===== config.mk =====
export PLATFORM = asap7
export DESIGN_NAME = bsg_mem_1rw_sync_mask_write_byte_rv
export DESIGN_NICKNAME = d
export VERILOG_FILES = /design/src/rtl/bsg_mem_rv_pkg.sv /design/src/rtl/bsg_mem_rv_resp_fifo.sv /design/src/rtl/bsg_mem_1rw_sync_mask_write_byte_rv.sv
export SDC_FILE = /design/constraint.sdc
export NUM_CORES = 1
export LEC_CHECK = 0
export ABC_AREA = 1
export BUFFER_PORTS_ARGS = -buffer_cell BUFx2_ASAP7_75t_R
export CAP_MARGIN = 0
export CORE_UTILIZATION = 40
export CORNER = BC
export DETAILED_ROUTE_END_ITERATION = 7
export GPL_TIMING_DRIVEN = 1
export PLACE_DENSITY = 0.63
export SETUP_SLACK_MARGIN = 50.0
export SLEW_MARGIN = 20
export SYNTH_ARGS = -nofsm -noshare
export SYNTH_HDL_FRONTEND = slang
export SYNTH_SLANG_ARGS = --single-unit

===== constraint.sdc =====
# times in ps, capacitances in fF
create_clock -name clk_i -period 600 [get_ports clk_i]
set_clock_uncertainty 10 [all_clocks]
set_input_delay 90 -clock clk_i [delete_from_list [all_inputs] [get_ports clk_i]]
set_output_delay 90 -clock clk_i [all_outputs]
set_load 1 [all_outputs]

===== src/rtl/bsg_mem_rv_pkg.sv =====
// Shared constants and types for the ready/valid front-end of the byte-masked 1rw memory.
// The enum is used only when BSG_MEM_1RW_RV_WRITE_ACK_EN is defined.
package bsg_mem_rv_pkg;

    // Response buffer depth; it is also the number of responses that may be owed at once.
    localparam int resp_els_lp       = 2;
    localparam int resp_cnt_width_lp = $clog2(resp_els_lp + 1);
    localparam int resp_ptr_width_lp = $clog2(resp_els_lp);

    typedef enum logic {
        e_rv_read  = 1'b0,
        e_rv_write = 1'b1
    } rv_kind_e;

    function automatic int safe_clog2(input int n);
        return (n <= 1) ? 1 : $clog2(n);
    endfunction

endpackage


===== src/rtl/bsg_mem_rv_resp_fifo.sv =====
// Two-entry response buffer: v/ready enqueue, v/yumi dequeue, occupancy count.
// A full buffer still accepts an enqueue in the cycle its head is dequeued.
module bsg_mem_rv_resp_fifo
    import bsg_mem_rv_pkg::*;
#(
    parameter int width_p = 32
) (
    input  logic                         clk_i,
    input  logic                         reset_i,
    input  logic                         v_i,
    input  logic [width_p-1:0]           data_i,
    output logic                         ready_o,
    output logic                         v_o,
    output logic [width_p-1:0]           data_o,
    input  logic                         yumi_i,
    output logic [resp_cnt_width_lp-1:0] count_o
);

    logic [width_p-1:0]           mem_r [resp_els_lp];
    logic [resp_ptr_width_lp-1:0] rptr_r;
    logic [resp_ptr_width_lp-1:0] wptr_r;
    logic [resp_cnt_width_lp-1:0] count_r;
    logic                         enq;
    logic                         deq;

    assign v_o     = (count_r != '0);
    assign ready_o = (count_r != resp_cnt_width_lp'(resp_els_lp)) | yumi_i;
    assign enq     = v_i & ready_o;
    assign deq     = yumi_i & v_o;

    // NOTE: sequential state uses non-blocking assignments so every register samples pre-edge values.
    always_ff @(posedge clk_i) begin
        if (reset_i) begin
            rptr_r  <= '0;
            wptr_r  <= '0;
            count_r <= '0;
        end else begin
            if (enq) wptr_r <= wptr_r + resp_ptr_width_lp'(1);
            if (deq) rptr_r <= rptr_r + resp_ptr_width_lp'(1);
            count_r <= count_r + resp_cnt_width_lp'(enq) - resp_cnt_width_lp'(deq);
        end
    end

    // NOTE: storage is deliberately not reset; the count alone decides which entries are meaningful.
    always_ff @(posedge clk_i) begin
        if (enq) mem_r[wptr_r] <= data_i;
    end

    assign data_o  = mem_r[rptr_r];
    assign count_o = count_r;

endmodule


===== src/rtl/bsg_mem_1rw_sync_mask_write_byte_rv.sv =====
// Ready/valid front-end for a synchronous byte-masked 1rw memory with an in-order response buffer.
// Define BSG_MEM_1RW_RV_WRITE_ACK_EN to make writes take a credit and return an all-zero response.
module bsg_mem_1rw_sync_mask_write_byte_rv
    import bsg_mem_rv_pkg::*;
#(
    parameter int data_width_p        = 32,
    parameter int els_p               = 16,
    parameter int write_mask_width_lp = data_width_p >> 3,
    parameter int addr_width_lp       = safe_clog2(els_p)
) (
    input  logic                           clk_i,
    input  logic                           reset_i,

    input  logic                           v_i,
    input  logic                           w_i,
    input  logic [addr_width_lp-1:0]       addr_i,
    input  logic [data_width_p-1:0]        data_i,
    input  logic [write_mask_width_lp-1:0] write_mask_i,
    output logic                           ready_and_o,

    output logic                           v_o,
    output logic [data_width_p-1:0]        data_o,
    input  logic                           yumi_i,

    output logic                           mem_v_o,
    output logic                           mem_w_o,
    output logic [addr_width_lp-1:0]       mem_addr_o,
    output logic [data_width_p-1:0]        mem_data_o,
    output logic [write_mask_width_lp-1:0] mem_write_mask_o,
    input  logic [data_width_p-1:0]        mem_data_i
);

    logic                         inflight_r;
    logic                         inflight_n;
    logic                         accept;
    logic [resp_cnt_width_lp-1:0] credit_count;
    logic [resp_cnt_width_lp-1:0] fifo_count;
    logic                         fifo_v;
    logic                         fifo_ready;
    logic                         fifo_enq_v;
    logic                         fifo_yumi;
    logic [data_width_p-1:0]      fifo_data;
    logic [data_width_p-1:0]      resp_data;

    // Every owed response is either in flight from the memory or sitting in the buffer.
    assign credit_count = fifo_count + resp_cnt_width_lp'(inflight_r);
    assign ready_and_o  = ~reset_i & (credit_count < resp_cnt_width_lp'(resp_els_lp));
    assign accept       = v_i & ready_and_o;

    assign mem_v_o          = accept;
    assign mem_w_o          = w_i;
    assign mem_addr_o       = addr_i;
    assign mem_data_o       = data_i;
    assign mem_write_mask_o = write_mask_i;

`ifdef BSG_MEM_1RW_RV_WRITE_ACK_EN
    rv_kind_e inflight_kind_r;

    assign inflight_n = accept;

    always_ff @(posedge clk_i) begin
        if (reset_i)     inflight_kind_r <= e_rv_read;
        else if (accept) inflight_kind_r <= w_i ? e_rv_write : e_rv_read;
    end

    assign resp_data = (inflight_kind_r == e_rv_write) ? '0 : mem_data_i;
`else
    assign inflight_n = accept & ~w_i;
    assign resp_data  = mem_data_i;
`endif

    always_ff @(posedge clk_i) begin
        if (reset_i) inflight_r <= 1'b0;
        else         inflight_r <= inflight_n;
    end

    // Memory data is only valid for one cycle, so it is buffered unless taken by the bypass.
    assign fifo_enq_v = inflight_r & ~(~fifo_v & yumi_i) & fifo_ready;
    assign fifo_yumi  = fifo_v & yumi_i;

    bsg_mem_rv_resp_fifo #(
        .width_p (data_width_p)
    ) resp_fifo (
        .clk_i   (clk_i),
        .reset_i (reset_i),
        .v_i     (fifo_enq_v),
        .data_i  (resp_data),
        .ready_o (fifo_ready),
        .v_o     (fifo_v),
        .data_o  (fifo_data),
        .yumi_i  (fifo_yumi),
        .count_o (fifo_count)
    );

    assign v_o    = ~reset_i & (fifo_v | inflight_r);
    assign data_o = fifo_v ? fifo_data : resp_data;

endmodule


==> metrics.txt, run 1 <==
outcome finished clean; GP Congestion around 0.52; cell count after placement approximately 630; M4 WL 83 um; core area 164 um^2; Initial Util 0.412; Cell Count, Final, Fillers Out 650; Setup TNS 0 ps; Post-Route WL 1.18 mm; Final Critical Period 404 ps; Post-synth top flop DFFHQNx1; Compound-Gate Fraction of Synth Area 0.261; Max Fclk between 2000 and 2500 MHz; H-tree depth 3; worst-path fanout max 36; largest net degree at the start of global routing 66; Cells after Synth 548; first-pass GRT wire length slightly below 2 mm; P&R area growth vs syn 6.77%; Mean Syn Cell Area 0.124 um^2; RSZ-0062 raised after global routing no; Pre-antenna DRT Iters 4; Max Slew Vio Count 0; DPL Wire Length between 700 and 800 um; Die H 15.0 um; power per cell area 6800 mW/mm^2; post-synthesis sequential area ratio 0.301; XOR/XNOR share of the synthesized area 0; die width 15.0 um; vias in the first global route 4321; fin crit share 0.674; n_diodes 0; CTS Buf Count 9; simple-gate share of the synthesized area 0.292; Synthesized Nets 625; Worst IR Drop VDD 1.71 mV; final setup vio count 0; Post-synth ARST share 0; I/O pin cnt 153; Die Area approximately 230 um^2; Buf/Inv on CP 2; drt wl/cell ~1.8 um; Crit-path slowest cell NAND2x2; clk buf depth 2; CP cell instances NAND2x2, BUFx6f, OAI21x1, OA22x2, BUFx2; Clk Latency, worst-skew pair 47 ps; cell taking the most area after synthesis DFFHQNx1; crit-path leading delay family simple AND/OR/NAND/NOR gates; Via density 6.61; slowest stage delay, CP 69 ps; largest family of logic cells by synthesized area simple AND/OR/NAND/NOR gates; IO buf count 72; # nets final 628; ranking of synthesized cells by area DFFHQNx1 (30%), OAI21x1 (17%), NAND3x1 (15%), NAND2x1 (8.6%), BUFx2 (8.5%); post-route DRC violation count 0; crit start category flip-flop; hold-fix buffers at CTS 0; Netlist cell types 17; Synth Register Bits 70; CP required 500 ps; antenna viol nets, final 0; Setup CP Type flip-flop to primary output; M2 WL 494 um; fraction of layout cells with a size suffix above 1 0.308; Slew HR 0.312; Worst-Margin Slew 220 ps; area share of the largest cell type after synthesis 0.301; GRT Resource Usage Total 0.0658; clk slew on worst S/H paths between 15 and 20 ps; WP data arrival just over 300 ps; M3 wire len 554 um; post-synthesis adder-cell area fraction 0; Clock Tree Root BUFx4; postcts setup bufs 0; Synth top cells by count OAI21x1 (101), BUFx2 (79), INVx1 (71), DFFHQNx1 (70), NAND2x1 (67); Congestion Overflow GR 0; final hold violations 0; initial detailed-routing violation count 72; CTS tree built; DR vias 4295; Static Leakage 43.9 nW; number of filler cells placed in the layout 845; worst min path class flip-flop to flip-flop; row cnt 47; top-count cell post-synth OAI21x1; Syn Std Cell Area 67.8 um^2; max cap viols 0; post-CTS sizing 0; YS warnings 1; clock sink count 70; Worst setup EP type primary output
==> worst min-delay path, cell delays in order (launching register included) <==
cell	delay, ps
DFFHQNx1	36
INVx1	8
OAI21x1	6
NAND2x1	6
==> state kept, by name, indices dropped and copies added, names as in the netlist, named ones only <==
register / cells
resp_fifo.mem_r: 64
resp_fifo.count_o: 2
inflight_r: 1
resp_fifo.rptr_r: 1
resp_fifo.wptr_r: 1
==> through the flow <==
step | hold WS, ps | setup slack (ps) | cell area, um^2 | util | power [mW]
2_1_floorplan | 31.3 | 340 | 67.8 | - | 0.342
3_3_place_gp | 32.0 | 265 | 69.8 | 0.425 | 0.357
3_5_place_dp | 32.3 | 261 | 70.5 | 0.429 | 0.360
4_1_cts | 32.9 | 208 | 72.4 | 0.440 | 0.496
5_1_grt | 33.8 | 186 | 72.4 | 0.440 | 0.508
6_report | 32.6 | 196 | 72.4 | 0.440 | 0.492
==> layout make-up <==
class | count | area, um^2 | area share
inverters | 73 | 3.25 | 0.0449
well taps | 94 | 2.74 | 0.0379
multi-input cells | 318 | 37.6 | 0.519
clock buffers | 15 | 1.85 | 0.0256
flip-flops and latches | 70 | 20.4 | 0.282
repair buffers | 79 | 6.44 | 0.0890
clock inverters | 1 | 0.0729 | 0.00101
==> kinds of logic after synthesis <==
group,after synthesis
AO/OA/AOI/OAI,145
flip-flops,70
AND/OR/NAND/NOR,173
buffers and inverters,160
==> layout by cell type (no fill, tap or decap), types with 6 or more instances in the layout <==
master and n:
OAI21x1 101, BUFx2 72, INVx1 70, DFFHQNx1 68, NAND2x1 66, NAND3x1 64, AND2x2 34, OA22x2 32
BUFx4 9, NOR2x1 6, AOI21x1 6
==> report_power, final <==
group	switching (mW)	total [mW]	internal (mW)
registers	0.0139	0.230	0.216
clock network	0.0646	0.139	0.0748
logic	0.0648	0.123	0.0578
total	0.143	0.492	0.349
==> final timing paths <==
check,from,endpoint,slack (ps),cells past startpoint
worst min register to register,resp_fifo.mem_r[0][29]$_DFFE_PP_,resp_fifo.mem_r[0][29]$_DFFE_PP_,33,3
worst min-delay path,resp_fifo.mem_r[0][29]$_DFFE_PP_,resp_fifo.mem_r[0][29]$_DFFE_PP_,33,3
worst max register to register,resp_fifo.wptr_r$_SDFFE_PP0P_,resp_fifo.mem_r[1][7]$_DFFE_PP_,317,4
worst max-delay path,resp_fifo.count_o[1]$_SDFF_PP0_,data_o[4],196,5
==> routing by layer <==
layer | vias to the layer above | global-route usage | part of all wire
M1 | 1737 | - | -
M3 | 170 | 0.125 | 0.47
M7 | - | 0 | 0
M6 | 0 | 0.00225 | 0.0017
M2 | 2280 | 0.149 | 0.42
M4 | 94 | 0.0226 | 0.070
M5 | 14 | 0.0248 | 0.042
Power figures use the tool's default switching activity.
==> run 2, diff against run 1 <==
- ABC_AREA: 1 -> 0
- PLACE_DENSITY: 0.63 -> 0.68
- clock period: 600 -> 335 ps (I/O delays scaled with it)
==> metrics.txt, run 2 <==
CP cell instances NAND2x1, BUFx3, OA211x2, AO21x1, BUFx2; Worst IR Drop VDD just under 4 mV; I/O pin cnt 153; vias in the first global route 3467; DPL Wire Length 606 um; Setup CP Type flip-flop to primary output; row cnt 42; GRT Resource Usage Total 0.0637; power per cell area roughly 16000 mW/mm^2; Final Critical Period 269 ps; crit start category flip-flop; Slew HR 0.674; CP required 275 ps; Hold WS 7.15 ps; Worst-Margin Slew ~100 ps; initial detailed-routing violation count 61; post-route DRC violation count 0; IO buf count about 70; fin crit share 0.804; fraction of layout cells with a size suffix above 1 0.420; Synth top cells by count DFFHQNx1 (70), NOR2x1 (63), BUFx2 (56), AO21x2 (55), AO21x1 (45); slowest stage delay, CP 62 ps; DR vias 3452; Clock Tree Root BUFx4; Die Area 184 um^2; worst min path class input port to flip-flop; core area 130 um^2; number of filler cells placed in the layout 687; area occupied by multi-input gates 24.3 um^2; area share of the largest cell type after synthesis 0.381; Max Fclk around 3700 MHz; final hold violations 0; Mean Syn Cell Area about 0.12 um^2; sequential share of power 0.515; Pre-antenna DRT Iters 3; Static Leakage ~34 nW; Netlist cell types 20; Finished Core Util 0.436; ranking of synthesized cells by area DFFHQNx1 (38%), AO21x2 (10%), NOR2x1 (10%), BUFx2 (7.6%), AO21x1 (7.4%); Via density 6.36; P&R area growth vs syn 6.29%; final instance area 56.9 um^2; WP data arrival 209 ps; worst-path fanout max 17; Crit-path slowest cell DFFHQNx1; Worst setup EP type primary output; die width between 10 and 15 um; GP Congestion 0.512; CTS tree built; Comb pwr share 0.235; clk buf depth 2; max cap viols 0; top-count cell post-synth DFFHQNx1; Buf/Inv on CP 2; Setup TNS 0 ps; Biggest register resp_fifo.mem_r; Max Slew Vio Count 0; n_diodes 0; placed inst area ~55 um^2; Syn Std Cell Area approximately 54 um^2; clock share of power 0.250; Sw Share 0.268; Die H 13.6 um; post-synthesis sequential area ratio 0.381; Synthesized Nets 510; drt wl/cell 1.68 um; clock sink count 70; most frequent cells in the layout BUFx2 (74), DFFHQNx1 (68), NOR2x1 (63), AO21x2 (55), AO21x1 (45); commonest non-fill, non-tap cell in the layout BUFx2; Synth Register Bits 70; Storage cell area 20.4 um^2; Initial Util 0.410; Post-Place Setup Slack 101 ps; largest net degree at the start of global routing 65; final setup vio count 0; Post-Route WL 913 um; clk slew on worst S/H paths 17 ps; cell taking the most area after synthesis DFFHQNx1; final setup margin 65.6 ps; max FFs per register 64; H-tree depth 3; Clk Latency, worst-skew pair 47 ps; crit-path leading delay family flip-flops; Int Pwr 0.659 mW; # nets final ~530; YS warnings 1; Congestion Overflow GR 0; Post-synth ARST share 0; Post-synth top flop DFFHQNx1; antenna viol nets, final 0; Sw Pwr 0.241 mW; first-pass GRT wire length 1.50 mm; RSZ-0062 raised after global routing no; Cells after Synth ~430; CTS Buf Count 9; outcome finished clean
[run 2: cell count changes in the layout (fill, tap and decap cells not counted), sizes merged, moves of 4 or more]
cell   before  now
NAND3      64    0
OA22       32    0
AND2       34    3
OAI21     101    3
AO21        2  100
INV        74   41
AOI21       6    2
NOR2        6   63
NAND2      67   34
OA211       0   33
[run 2: final timing paths]
check / startpoint / endpoint / slack, ps / cells past startpoint
min reg2reg: resp_fifo.rptr_r$_SDFFE_PP0P_ / flip-flop / 37 / 2
max reg2reg: resp_fifo.count_o[1]$_SDFF_PP0_ / resp_fifo.mem_r[1][16]$_DFFE_PP_ / 114 / 5
min: w_i / inflight_r$_SDFF_PP0_ / 7 / 3
max: resp_fifo.count_o[1]$_SDFF_PP0_ / data_o[1] / 66 / 5
[run 2: cells by family after synthesis]
logic type,share of synthesized area
AOI/OAI and AO/OA,0.272
buffers and inverters,0.165
and+or+nand+nor,0.179
DFF,0.381
xor gates and xnor gates,0.00327
[run 2: what timing repair did]
| action | 4_1_cts | 5_1_grt |
|---|---|---|
| setup buffers | 2 | 0 |
| gates resized for setup | 1 | 1 |
| setup endpoints to repair | 20 | 32 |
| hold buffers | 0 | 1 |
| hold endpoints to repair | 0 | 1 |
[run 2: through the flow]
step	cells	power, mW
after floorplan	433	0.661
after global placement	524	0.683
after detailed placement	524	0.686
after CTS	542	0.907
after global routing	543	0.930
final	543	0.901
[run 2: power by group through the flow]
stage               clock, mW  combinational (mW)  sequential (mW)
floorplan                   0               0.191            0.469
global placement            0               0.208            0.475
detailed placement          0               0.210            0.476
CTS                     0.229               0.213            0.465
global route            0.239               0.224            0.468
finish                  0.225               0.212            0.464
[run 2: cell type report]
type / count / share of cell area
tap: 84 / 0.0431
sequential: 70 / 0.359
timing repair buffer: 82 / 0.109
multi-input combinational: 252 / 0.428
clock buffer: 14 / 0.0277
inverter: 39 / 0.0300
clock inverter: 2 / 0.00256
[run 2: worst min-delay path: cells and delay by family]
kind	cells	cell delay (ps)
buf+inv	2	15
simple gates	1	10
[run 2: metal layers]
metal | wire, um | share of wire | track usage
M6 | 3 | 0.0033 | 0.00421
M5 | 50 | 0.055 | 0.0276
M7 | 0 | 0 | 0
M4 | 80 | 0.088 | 0.0297
M2 | 382 | 0.42 | 0.136
M3 | 397 | 0.43 | 0.118
